File: src/rtl/flappy_pkg.sv
// Shared types and constants for the pipe field game logic.
package flappy_pkg;

    typedef enum logic [1:0] {
        StIdle = 2'd0,
        StRun  = 2'd1,
        StOver = 2'd2
    } game_state_t;

    localparam logic [15:0] LFSR_SEED       = 16'hACE1;
    // Galois feedback mask for taps 16,14,13,11 (right-shifting form)
    localparam logic [15:0] LFSR_TAPS       = 16'hB400;
    localparam int          GAP_MIN_DEFAULT = 40;
    localparam logic [7:0]  GAP_INIT        = 8'd128;

endpackage

File: src/rtl/pipe_lfsr.sv
// Free-running 16-bit Galois LFSR used to randomise gap offsets; never reaches all-zero.
module pipe_lfsr
    import flappy_pkg::*;
(
    input  logic        Clk,
    input  logic        Reset_n,
    output logic [15:0] value_o
);

    logic [15:0] lfsr_q, lfsr_d;

    always_comb begin
        lfsr_d = {1'b0, lfsr_q[15:1]} ^ (lfsr_q[0] ? LFSR_TAPS : 16'h0000);
    end

    always_ff @(posedge Clk or negedge Reset_n) begin
        if (!Reset_n) begin
            lfsr_q <= LFSR_SEED;
        end else begin
            lfsr_q <= lfsr_d;
        end
    end

    assign value_o = lfsr_q;

endmodule

File: src/rtl/pipe_field.sv
// Scrolling pipe field: pipe positions and gaps, scoring, collision and the game FSM.
// Per-frame updates are driven by a synchronised rising edge of frame_clk.
module pipe_field
    import flappy_pkg::*;
#(
    parameter int NUM_PIPES = 3,
    parameter int PIPE_W    = 40,
    parameter int GAP_H     = 120,
    parameter int SPACING   = 220,
    parameter int SCREEN_W  = 640,
    parameter int SCREEN_H  = 480,
    parameter int SPEED_MAX = 4,
    parameter int GAP_MIN   = GAP_MIN_DEFAULT
) (
    input  logic       Clk,
    input  logic       Reset_n,
    input  logic       frame_clk,
    input  logic       start,
    input  logic [9:0] BirdX,
    input  logic [9:0] BirdY,
    input  logic [9:0] BirdS,
    input  logic [9:0] DrawX,
    input  logic [9:0] DrawY,
    output logic       pipe_on,
    output logic       collide,
    output logic [7:0] score,
    output logic [1:0] game_state
);

    if (GAP_MIN + 255 + GAP_H >= SCREEN_H) begin : g_bad_gap
        $error("pipe_field: GAP_MIN + 255 + GAP_H must be below SCREEN_H");
    end
    if (NUM_PIPES < 1 || NUM_PIPES > 8) begin : g_bad_pipes
        $error("pipe_field: NUM_PIPES must be 1..8");
    end
    if (SPEED_MAX < 1 || SPEED_MAX > 15) begin : g_bad_speed
        $error("pipe_field: SPEED_MAX must be 1..15");
    end

    localparam logic [10:0]        WRAP_W      = 11'(NUM_PIPES * SPACING);
    localparam logic signed [12:0] PIPE_W_S    = 13'(PIPE_W);
    localparam logic signed [12:0] GAP_MIN_S   = 13'(GAP_MIN);
    localparam logic signed [12:0] GAP_H_S     = 13'(GAP_H);
    localparam logic signed [12:0] SCREEN_H_S  = 13'(SCREEN_H);
    localparam logic [3:0]         SPEED_MAX_W = 4'(SPEED_MAX);

    game_state_t          state_q, state_d;
    logic [7:0]           score_q, score_d;
    logic [3:0]           speed_q, speed_d;
    logic                 collide_q, collide_d;
    logic                 fs1_q, fs2_q, fs3_q, tick_q;
    logic                 load_init, move_en, floor_hit;
    logic [NUM_PIPES-1:0] hit, crossed, on;
    logic [3:0]           cross_cnt;
    logic [8:0]           score_sum;
    logic [15:0]          lfsr_val;
    logic                 unused_lfsr_hi;

    logic signed [12:0] bird_l, bird_r, bird_t, bird_b, draw_x, draw_y;

    pipe_lfsr u_lfsr (
        .Clk     (Clk),
        .Reset_n (Reset_n),
        .value_o (lfsr_val)
    );

    assign unused_lfsr_hi = ^lfsr_val[15:8];

    assign bird_l = $signed({3'b000, BirdX}) - $signed({3'b000, BirdS});
    assign bird_r = $signed({3'b000, BirdX}) + $signed({3'b000, BirdS});
    assign bird_t = $signed({3'b000, BirdY}) - $signed({3'b000, BirdS});
    assign bird_b = $signed({3'b000, BirdY}) + $signed({3'b000, BirdS});
    assign draw_x = $signed({3'b000, DrawX});
    assign draw_y = $signed({3'b000, DrawY});
    assign floor_hit = (bird_b >= SCREEN_H_S);

    // frame_clk is asynchronous: two sync flops, a history flop, then a registered one-Clk tick.
    always_ff @(posedge Clk or negedge Reset_n) begin
        if (!Reset_n) begin
            fs1_q  <= 1'b0;
            fs2_q  <= 1'b0;
            fs3_q  <= 1'b0;
            tick_q <= 1'b0;
        end else begin
            fs1_q  <= frame_clk;
            fs2_q  <= fs1_q;
            fs3_q  <= fs2_q;
            tick_q <= fs2_q & ~fs3_q;
        end
    end

    for (genvar i = 0; i < NUM_PIPES; i++) begin : g_pipe
        localparam logic [10:0] R_INIT = 11'(SCREEN_W + PIPE_W + i * SPACING);

        logic [10:0]        r_q, r_d, r_mv;
        logic [7:0]         g_q, g_d;
        logic               wrap;
        logic signed [12:0] r_s, r_mv_s, gap_top, gap_bot;

        assign wrap    = (r_q <= {7'b0, speed_q});
        assign r_mv    = wrap ? (r_q + WRAP_W - {7'b0, speed_q}) : (r_q - {7'b0, speed_q});
        assign r_s     = $signed({2'b00, r_q});
        assign r_mv_s  = $signed({2'b00, r_mv});
        assign gap_top = GAP_MIN_S + $signed({5'b00000, g_q});
        assign gap_bot = gap_top + GAP_H_S;

        assign hit[i]     = (bird_l < r_s) && (bird_r >= r_s - PIPE_W_S) &&
                            ((bird_t < gap_top) || (bird_b > gap_bot));
        assign crossed[i] = (r_s > bird_l) && (r_mv_s <= bird_l);
        assign on[i]      = (draw_x + PIPE_W_S >= r_s) && (draw_x < r_s) &&
                            ((draw_y < gap_top) || (draw_y >= gap_bot));

        always_comb begin
            r_d = r_q;
            g_d = g_q;
            if (load_init) begin
                r_d = R_INIT;
                g_d = GAP_INIT;
            end else if (move_en) begin
                r_d = r_mv;
                if (wrap) begin
                    g_d = lfsr_val[7:0];
                end
            end
        end

        always_ff @(posedge Clk or negedge Reset_n) begin
            if (!Reset_n) begin
                r_q <= R_INIT;
                g_q <= GAP_INIT;
            end else begin
                r_q <= r_d;
                g_q <= g_d;
            end
        end
    end

    always_comb begin
        cross_cnt = 4'd0;
        for (int i = 0; i < NUM_PIPES; i++) begin
            cross_cnt = cross_cnt + 4'(crossed[i]);
        end
    end

    always_comb begin
        state_d   = state_q;
        score_d   = score_q;
        speed_d   = speed_q;
        collide_d = 1'b0;
        load_init = 1'b0;
        move_en   = 1'b0;
        score_sum = {1'b0, score_q} + {5'b00000, cross_cnt};
        case (state_q)
            StIdle, StOver: begin
                if (start) begin
                    state_d   = StRun;
                    load_init = 1'b1;
                    score_d   = 8'd0;
                    speed_d   = 4'd1;
                end
            end
            StRun: begin
                if (tick_q) begin
                    // Collision is judged on pre-move positions and suppresses the move and score.
                    if ((|hit) || floor_hit) begin
                        collide_d = 1'b1;
                        state_d   = StOver;
                    end else begin
                        move_en = 1'b1;
                        score_d = score_sum[8] ? 8'hFF : score_sum[7:0];
                        if ((score_d[7:3] != score_q[7:3]) && (score_d != 8'd0) &&
                            (speed_q < SPEED_MAX_W)) begin
                            speed_d = speed_q + 4'd1;
                        end
                    end
                end
            end
            default: state_d = StIdle;
        endcase
    end

    always_ff @(posedge Clk or negedge Reset_n) begin
        if (!Reset_n) begin
            state_q   <= StIdle;
            score_q   <= 8'd0;
            speed_q   <= 4'd1;
            collide_q <= 1'b0;
        end else begin
            state_q   <= state_d;
            score_q   <= score_d;
            speed_q   <= speed_d;
            collide_q <= collide_d;
        end
    end

    assign pipe_on    = |on;
    assign collide    = collide_q;
    assign score      = score_q;
    assign game_state = state_q;

endmodule
File: config.mk
export PLATFORM = asap7
export DESIGN_NAME = pipe_field
export DESIGN_NICKNAME = d
export VERILOG_FILES = /design/src/rtl/flappy_pkg.sv /design/src/rtl/pipe_lfsr.sv /design/src/rtl/pipe_field.sv
export SDC_FILE = /design/constraint.sdc
export NUM_CORES = 1
export LEC_CHECK = 0
export ABC_AREA = 1
export CORE_UTILIZATION = 30
export CORNER = BC
export DETAILED_ROUTE_END_ITERATION = 10
export DONT_BUFFER_PORTS = 1
export SETUP_SLACK_MARGIN = 50.0
export SLEW_MARGIN = 10
export SYNTH_ARGS = -nofsm -noshare
export SYNTH_HDL_FRONTEND = slang
export SYNTH_SLANG_ARGS = --single-unit
File: constraint.sdc
# times in ps, capacitances in fF
create_clock -name Clk -period 725 [get_ports Clk]
set_clock_uncertainty 10 [all_clocks]
set_input_delay 0 -clock Clk [delete_from_list [all_inputs] [get_ports Clk]]
set_output_delay 0 -clock Clk [all_outputs]
set_load 5 [all_outputs]
# Yosys cells after proc, flatten, opt, wreduce, memory -nomap -nowiden
# Index checks and enable logic that the tools add are counted.
# totals
regBits,92
out_inout_bits,12
elab_cells,169
in_bits,54
# classes
mux,41
bitwise,3
reduce_logical,40
eq_ne,8
order_cmp,35
add_sub_neg,27
# op_table
operator,count
$mux W8,13
$mux W11,9
$sub A11 B4 Y11,6
$ge A12 B12 Y1,3
$gt A12 B11 Y1,3
$le A12 B11 Y1,3
$lt A11 B12 Y1,3
$sub A11 B6 Y12 const B,3
$add A11 B10 Y11 const B,3
$gt A11 B10 Y1,3
$le A11 B4 Y1,3
$lt A10 B11 Y1,3
$lt A11 B10 Y1,3
$add A9 B7 Y10 const B,3
$ge A10 B10 Y1,3
$lt A10 B9 Y1,3
$add A6 B8 Y9 const A,3
$ge A13 B12 Y1,2
$add A10 B10 Y11,2
$sub A10 B10 Y11,2
$logic_and A1 B1 Y1,17
$mux W16,1
$mux W4,4
$pmux W8 S2,1
29 further kinds,55

# Logic depth before layout (Yosys ltp)
# Gate-level depths: netlist (run 1).
# depth
depth_word,16
ltp_mapped,28
depth_no_buf,27

# Cells and area by module
# From an unflattened synthesis (run 1), not the netlist that was laid out.
# unflattened
hier_cells,1674
hier_area_um2,193.520
# by_module_without_submodules
module,cells_each,instances,area_per_inst_um2,seq_area_each_um2
pipe_field,1625,1,185.239,28.810
pipe_lfsr,49,1,8.281,6.065

# Worst setup path after synthesis (run 1)
# OpenSTA, ideal clock, no wires.
# synth_timing
path_kind,input -> register
from,in BirdS[1]
to,reg g_pipe[1].g_q[2]
setup_ps,15.3
required_ps,699.7
arrival_time_ps,514.5
cell_stages,26
path_buffers,3
slack_ps,185.1
cell_sequence,BUFx2 -> INVx1 -> FAx1 -> INVx1 -> FAx1 -> INVx1 -> FAx1 -> FAx1 -> FAx1 -> INVx1 -> FAx1 -> FAx1 -> FAx1 -> INVx1 -> FAx1 -> INVx1 -> OAI21x1 -> MAJx2 -> AOI21x1 -> NOR2x1 -> NAND2x1 -> NAND3x1 -> BUFx2 -> BUFx2 -> OR4x1 -> OAI21x1
# synth_via
elab_chain_cells,11
word_cells_on_any_way,33
cone_classes,add/sub: 4; order compare: 13; mux: 3; reduce/logical: 13
# synth_lines
item,line_no,rtl
start: declaration,pipe_field.sv:21,"input logic [9:0] BirdS,"
"$sub A10 B10 Y11, or another cell as far along",pipe_field.sv:69,"assign bird_l = $signed({3'b000, BirdX}) - $signed({3'b000, BirdS});"
"$lt A11 B12 Y1, or another cell as far along",pipe_field.sv:107,assign hit[i] = (bird_l < r_s) && (bird_r >= r_s - PIPE_W_S) &&
$logic_and A1 B1 Y1 or $logic_or A1 B1 Y1 (tied branches),"pipe_field.sv:107, pipe_field.sv:108",
$logic_and A1 B1 Y1,pipe_field.sv:107,
$reduce_or A3 Y1,pipe_field.sv:165,if ((|hit) || floor_hit) begin
$logic_or A1 B1 Y1 (*),pipe_field.sv:165,
$mux W1 (*),pipe_field.sv:165,
$mux W1 (*),pipe_field.sv:163,if (tick_q) begin
$mux W1 (*),pipe_field.sv:153,case (state_q)
$reduce_bool A2 Y1 (no source line) (*),--,
$reduce_and A2 Y1 (no source line) (*),--,
end signal: assignment,pipe_field.sv:133,g_q <= g_d;
end: declaration,pipe_field.sv:96,"logic [7:0] g_q, g_d;"
# Mark *: on every way between the ends. The rest lies on a longest branch, timed or not.
# A chain may end at the register's enable or synchronous reset.

# Final worst setup path (run 1)
# layout_timing
from,reg speed_q[1]
to,reg speed_q[0]
# layout_via
elab_chain_cells,13
word_cells_on_any_way,29
cone_classes,add/sub: 9; order compare: 7; eq/ne: 2; mux: 4; reduce/logical: 7
# layout_lines
item,line_no,rtl
start: declaration,pipe_field.sv:49,"logic [3:0] speed_q, speed_d;"
start signal: assignment,pipe_field.sv:191,speed_q <= speed_d;
$sub A11 B4 Y11 or $le A11 B4 Y1 (tied branches),"pipe_field.sv:101, pipe_field.sv:100",
$mux W11,pipe_field.sv:101,"assign r_mv = wrap ? (r_q + WRAP_W - {7'b0, speed_q}) : (r_q - {7'b0, speed_q});"
$le A12 B11 Y1,pipe_field.sv:109,assign crossed[i] = (r_s > bird_l) && (r_mv_s <= bird_l);
$logic_and A1 B1 Y1,pipe_field.sv:109,
$add A1 B1 Y2,pipe_field.sv:141,cross_cnt = cross_cnt + 4'(crossed[i]);
$add A2 B1 Y3,pipe_field.sv:141,
$add A8 B3 Y9,pipe_field.sv:152,"score_sum = {1'b0, score_q} + {5'b00000, cross_cnt};"
$mux W8,pipe_field.sv:170,score_d = score_sum[8] ? 8'hFF : score_sum[7:0];
$ne A5 B5 Y1 or $reduce_bool A8 Y1 (tied branches),pipe_field.sv:171,if ((score_d[7:3] != score_q[7:3]) && (score_d != 8'd0) &&
$logic_and A1 B1 Y1,pipe_field.sv:171,
$logic_and A1 B1 Y1 (*),pipe_field.sv:171,
$ne A2 B2 Y1 (no source line) (*),--,
$reduce_and A5 Y1 (no source line) (*),--,
# Marked as above.

==> run metrics, run 1 <==
Synth Area per Inst=approximately 0.11 um^2; most frequent cells in the layout=293 x INVx1, 176 x NAND2x1, 144 x NOR2x1, 118 x OAI21x1, 106 x AOI21x1; Slew headroom=20.6%; Total GRT Usage=8.24%; crit path max fanout=18; Static Leak=111 nW; final setup fails=0; clock root cell=BUFx8; DR DRC count=0; clk buf depth=2; critical path data required time=746 ps; maximum VDD drop=0.00197 V; portion of total power attributed to combinational logic=73.0%; first-pass GRT wire length=7.42 mm; final antenna diode count=0; die width=26.9 um; Final min period=621 ps; max-cap check violation count=0; top cell type's share of synthesized area=about a fifth; top cells by area, synth=DFFASRHQNx1 19%, NAND2x1 8.3%, OAI21x1 7.4%; Synth Register Bits=92; routed length on M2=1.93 mm; worst slew pin tran=around 250 ps; Routed WL=~5 mm; CP Launch Type=flip-flop; RSZ-0062 raised after global routing=no; dpl cells=between 1,500 and 2,000; nets=1,774; post-synthesis compound-gate area fraction=between 30 and 40%; DR WL M3=2.36 mm; Design Power=0.00133 W; Post-DP HPWL=4.11 mm; setup ws final=104 ps; largest family of logic cells by synthesized area=compound AO/OA/AOI/OAI gates; Hold Path Class=input pin to asynchronous set/reset pin; total grt overflow=0; DR pass1 iterations=4; commonest non-fill, non-tap cell in the layout=INVx1; Tcrit/Tclk final=85.7%; NetSw=0.000694 W; Warnings, synthesis=1; die height=between 20 and 30 um; register area share after synthesis=18.8%; Layout Cells excl Fill=1,872; Simple-Gate Fraction of Synth Area=23.7%; FP Rows=91; DR top layer=M5; Clock Power Share=between 10% and 20%; M4 wire len=527 um; clk slew on worst S/H paths=around 15 ps; total CTS buffers=9; vias in the first global route=12,662; via count=14,388; Core Area=about 610 um^2; Net Sw Frac=52.3%; ys async rst share=100%; Post-synth top flop=DFFASRHQNx1; FMAX=1.61 GHz; Register Area=about 35 um^2; xor/xnor share of the synthesized area=9.17%; status=complete, no violations; Syn Inst Count=1,618; Setup TNS=0 ps; Clock Latency Late Sink=45 ps; die area=723 um^2; Fin. Hold Viols=0; drt via density=~7.7; Critical Path AT=642 ps; CTS tree=done; share of power burned in registers=between 10% and 20%; gp weighted congestion=0.617; PortBufs=0; share of cells above drive strength 1=between 15 and 20%; internal power=0.000633 W; Post-Syn Area=186 um^2; area grow syn2layout=4.91%; routed len/inst=2.66 um; clock sink count=92; Fill cells=2,879; adder-cell share of the synthesized area=5.32%; Yosys cell types=40; htree depth=3; post-route ant nets=0; largest net degree at the start of global routing=a little under 90; DR iter-0 viols=210; Crit Path Category=flip-flop to flip-flop; CP endpoint kind=flip-flop; area of the multi-input gates=133 um^2; largest area contributor in the netlist=DFFASRHQNx1; Pins Over Slew Limit=0; dpl ws=110 ps; Ports=66; Finished Core Util=32.0%; starting density of the core=a little under a third; P per Cell Area=6800 mW/mm^2
[final timing paths]
path	slack [ps]	depth (start not counted)	startpoint	endpoint
max in group asynchronous	574	6	Reset_n	u_lfsr.value_o[15]$_DFF_PN1_
min in group Clk	12	7	start	game_state[1]$_DFFE_PN0P_
worst min register to register	19	1	u_lfsr.value_o[8]$_DFF_PN0_	u_lfsr.value_o[7]$_DFF_PN1_
worst min-delay path	12	6	Reset_n	u_lfsr.value_o[5]$_DFF_PN1_
worst max register to register	104	23	speed_q[1]$_DFFE_PN0P_	speed_q[0]$_DFFE_PN1P_
worst max-delay path	104	23	speed_q[1]$_DFFE_PN0P_	speed_q[0]$_DFFE_PN1P_
[worst max-delay path: stages, from the launching register on]
cell,delay (ps)
DFFASRHQNx1,74
INVx2,29
FAx1,44
INVx1,16
OAI21x1,33
NOR2x2,20
OAI21x1,61
NOR2x1,35
OAI21x1,23
NAND2x1,13
NAND3x1,13
NAND2x1,9
OAI21x1,11
AOI21x1,13
NAND2x1,19
AOI21x1,13
OAI21x1,19
FAx1,23
AND3x1,24
OA21x2,18
AO21x1,19
AO21x1,30
AO21x1,22
NAND2x1,8
[through the flow]
| stage | instance area (um^2) | hold slack [ps] |
|---|---|---|
| after floorplan | 190 | -35.8 |
| after global placement | 191 | -19.9 |
| after detailed placement | 191 | -20.1 |
| after CTS | 195 | 0.132 |
| after global routing | 195 | 11.2 |
| final | 195 | 11.7 |
[power groups by stage]
stage	logic [W]	clock network (W)	registers, W
CTS	0.000966	0.000145	0.000216
finish	0.000969	0.000143	0.000216
floorplan	0.000896	0	0.000191
global route	0.00101	0.000151	0.000218
detailed placement	0.000956	0	0.000219
global placement	0.000950	0	0.000218
[state kept, by name, summed over array words and instances (netlist names), 2 cells and up]
signal / cells
g_pipe.r_q: 33
g_pipe.g_q: 24
u_lfsr.value_o: 16
score: 8
speed_q: 4
game_state: 2
[area by class of cell]
class	instances	share of cell area (%)
sequential	92	17.9
clock buffer	10	0.844
clock inverter	6	0.396
inverter	299	6.76
timing repair buffer	31	1.38
multi-input combinational	1160	68.0
tap	182	2.72
tie	92	2.06
[per-layer routing]
layer | track usage [%] | up-vias
M4 | 2.54 | 88
M6 | 0 | 0
M3 | 16.1 | 825
M2 | 19.2 | 8198
M1 | - | 5277
M7 | 0 | -
M5 | 2.29 | 0
[Yosys cell counts, types with 35 or more instances]
cell type and n:
INVx1 293, NAND2x1 176, NOR2x1 144, OAI21x1 118
AOI21x1 106, DFFASRHQNx1 92, AO21x1 86, XOR2x2 83
AND2x2 69, OA21x2 50, BUFx2 49, AO22x1 45
AOI22x1 41, FAx1 35
[cells by family (layout without fill, tap and decap cells)]
group / Yosys count / in the layout
compound gates: 521 / 521
xor+xnor: 106 / 106
fa+ha+maj: 56 / 56
buf+inv: 365 / 346
flops: 92 / 92
other cells: 1 / 92
simple gates: 477 / 477
[timing repair]
| item | in CTS | in global routing |
|---|---|---|
| hold buffers | 19 | 1 |
| setup buffers | 0 | 0 |
| endpoints found under the hold margin | 116 | 1 |
| setup endpoints to repair | 0 | 0 |
Note: power is estimated with default switching activity, not from simulation.
==> inputs of run 2 (changes only) <==
--- a/config.mk
+++ b/config.mk
@@ -5,7 +5,6 @@
 export SDC_FILE = /design/constraint.sdc
 export NUM_CORES = 1
 export LEC_CHECK = 0
-export ABC_AREA = 1
 export CORE_UTILIZATION = 30
 export CORNER = BC
 export DETAILED_ROUTE_END_ITERATION = 10
==> constraint.sdc (replaced) <==
# times in ps, capacitances in fF
create_clock -name Clk -period 540 [get_ports Clk]
set_clock_uncertainty 10 [all_clocks]
set_input_delay 0 -clock Clk [delete_from_list [all_inputs] [get_ports Clk]]
set_output_delay 0 -clock Clk [all_outputs]
set_load 5 [all_outputs]
==> run 2 against run 1 <==
The flow now finishes with violations (negative setup slack). Worst setup slack worse by 110 ps. Final cell count down 4.5%. Register-to-register slack worse by 110 ps. Clock-buffer cell count unchanged. Global-route usage up 0.096 points. Critical path depth up 8. Flip-flop and latch count unchanged. Design area up 1.6%. Worst hold slack worse by 6.7 ps. Largest power group unchanged. Synthesized cell count down 13%. Critical endpoint is now g_pipe[2].r_q[10]$_DFFE_PN1P_.
==> run metrics, run 2 <==
status=complete, but fails checks; failing checks=negative setup slack; top cell type's share of synthesized area=20.1% (+1.4 points); worst r2r src=speed_q[0]$_DFFE_PN1P_; slowest stage cell, crit path=FAx1; Synth Register Bits=92 (unchanged); Static Leak=138 nW (+24%); Slew headroom=39.9% (+19 points); hold path endpoint=fs1_q$_DFF_PN0_; final setup fails=60 (+60); CTS tree=done; share of cells above drive strength 1=43.6% (+24 points); dpl cell area=190 um^2 (-0.62%); htree depth=3 (unchanged); DR iter-0 viols=406 (+93%); P per Cell Area=6220 mW/mm^2 (-8.5%); worst slew pin tran=192 ps (-61.9 ps); slowest stage delay, CP=41 ps (-34 ps); FP Rows=88 (-3.3%); starting density of the core=30.4% (about the same); Tcrit/Tclk final=102%; dpl cells=1,734 (-5.6%); Yosys cell types=43 (+7.5%); number of cells on the worst reg-to-reg path=26 (+13%); crit path max fanout=7 (-11); Crit Path Category=input pin to flip-flop; Ports=66 (unchanged); Post-synth top flop=DFFASRHQNx1; clock sink count=92 (unchanged); DR pass1 iterations=6 (+2); clk slew on worst S/H paths=15 ps (about the same); Commonest cells post-synth=153 x INVx1, 110 x AO21x1, 108 x MAJx2; Post-Syn Area=173 um^2 (-6.8%); setup ws final=-11.4 ps (-115 ps); commonest non-fill, non-tap cell in the layout=INVx1; Hold Crit Depth=6; largest net degree at the start of global routing=92 (+5.7%); Final min period=around 550 ps; routed len/inst=2.67 um (+0.30%); via count=14,434 (+0.32%); register area share after synthesis=20.1% (+1.4 points); final antenna diode count=0 (unchanged); flop2flop setup slack=-5 ps (-109 ps); Post-DP HPWL=3.81 mm (-7.4%); most common cell in the synthesized netlist=INVx1; Routed WL=4.77 mm (-4.2%); dpl ws=-88.1 ps (-198 ps); max FFs per register=33 (unchanged); Critical Path AT=577 ps (-65 ps); gp weighted congestion=0.590 (-4.3%); first-pass GRT wire length=7.13 mm (-3.8%); nets=1,696 (-4.4%); FMAX=1.81 GHz; critical path data required time=566 ps (-180 ps); CP endpoint kind=flip-flop; clk buf depth=2 (unchanged); DR DRC count=0 (unchanged); Fin. Hold Viols=0 (unchanged); hold path start=frame_clk; total CTS buffers=9 (unchanged); max-cap check violation count=0 (unchanged); PortBufs=0 (unchanged); die area=678 um^2 (-6.3%); die height=26.0 um (-3.2%); Total GRT Usage=8.34% (+0.096 points); Layout Cells excl Fill=1,788 (-4.5%); Syn Inst Count=1,408 (-13%); maximum VDD drop=0.00228 V (+16%); reg2reg end=speed_q[1]$_DFFE_PN0P_; Warnings, synthesis=1 (unchanged); top cells by area, synth=DFFASRHQNx1 20%, MAJx2 8.2%, XNOR2x2 6.8%; drt via density=8.07 (+5.0%); Core Area=570 um^2 (-6.7%); post-route ant nets=0 (unchanged); CP dominant cell by count=FAx1; CP Launch Type=input pin; Biggest register=g_pipe.r_q; ys async rst share=100% (unchanged); Pins Over Slew Limit=0 (unchanged); Synth Area per Inst=0.123 um^2 (+7.2%); total grt overflow=0 (unchanged); RSZ-0062 raised after global routing=yes; area grow syn2layout=14.3%; vias in the first global route=12,650 (-0.095%); largest area contributor in the netlist=DFFASRHQNx1; Hold Path Class=input pin to flip-flop; cell area after layout=198 um^2 (+1.6%); clock root cell=BUFx8; Clock Latency Late Sink=44 ps (about the same); die width=26.0 um (-3.2%); most frequent cells in the layout=151 x INVx1, 146 x BUFx3, 108 x AO21x1, 108 x MAJx2
-- run 2: metal layers --
metal | routed length, um | GRT usage [%]
M7 | 0 | 0
M6 | 0 | 0
M5 | 89 | 1.29
M4 | 457 | 1.77
M3 | 2400 | 17.5
M2 | 1820 | 19.8
-- run 2: worst max path at each step --
stage | from | cells after the start | to
after floorplan | BirdS[0] | 32 | g_pipe[0].g_q[6]$_DFFE_PN0P_
after global placement | BirdX[1] | 29 | score[6]$_DFFE_PN0P_
after detailed placement | BirdX[1] | 29 | score[4]$_DFFE_PN0P_
after CTS | BirdX[0] | 30 | g_pipe[0].g_q[3]$_DFFE_PN0P_
after global routing | BirdX[0] | 30 | score[4]$_DFFE_PN0P_
final | BirdS[0] | 31 | g_pipe[2].r_q[10]$_DFFE_PN1P_
-- run 2: repair_timing --
item,4_1_cts,5_1_grt
hold buffers,19,0
endpoints found under the hold margin,112,0
setup endpoints to repair,71,71
gates cloned,3,0
pin swaps,15,14
setup buffers,13,3
-- run 2: per-stage QoR --
| step | utilization [%] | setup TNS (ps) | hold WS [ps] | total power, W |
|---|---|---|---|---|
| 2_1_floorplan | - | -3179 | -35.8 | 0.000893 |
| 3_3_place_gp | 33.3 | -4997 | -19.9 | 0.00102 |
| 3_5_place_dp | 33.3 | -5080 | -19.9 | 0.00103 |
| 4_1_cts | 34.5 | -215 | 2.31 | 0.00123 |
| 5_1_grt | 34.8 | -1550 | 3.91 | 0.00127 |
| 6_report | 34.8 | -338 | 4.94 | 0.00123 |
-- run 2: worst max-delay path, delay by kind of cell --
| kind | cells | cell delay (ps) |
|---|---|---|
| simple gates | 5 | 78 |
| buf+inv | 9 | 128 |
| fa+ha+maj | 10 | 235 |
| compound gates | 7 | 123 |
-- run 2: kinds of logic (layout without fill, tap and decap cells) --
family / after synthesis / count (layout) / share of synthesized area, %
xor gates and xnor gates: 106 / 106 / 9.82
AOI/OAI and AO/OA: 428 / 428 / 29.4
and+or+nand+nor: 381 / 381 / 19.9
adders and majority gates: 143 / 143 / 12.3
DFF: 92 / 92 / 20.1
other: 1 / 92 / 0.0252
buffers and inverters: 257 / 370 / 8.50
-- run 2: power breakdown --
group / switching [W] / internal, W
combinational: 0.000414 / 0.000444
sequential: 0.00000929 / 0.000176
clock: 0.000104 / 0.0000862
total: 0.000527 / 0.000707
-- run 2: area by class of cell --
class | instances | area [um^2]
Timing Repair Buffer | 192 | 19.2
Fill cell | 2630 | 371
Tap cell | 176 | 5.13
Multi-Input combinational cell | 1058 | 125
Tie cell | 92 | 4.02
Sequential cell | 92 | 34.9
Clock buffer | 10 | 1.65
Inverter | 162 | 7.38
Clock inverter | 6 | 0.787
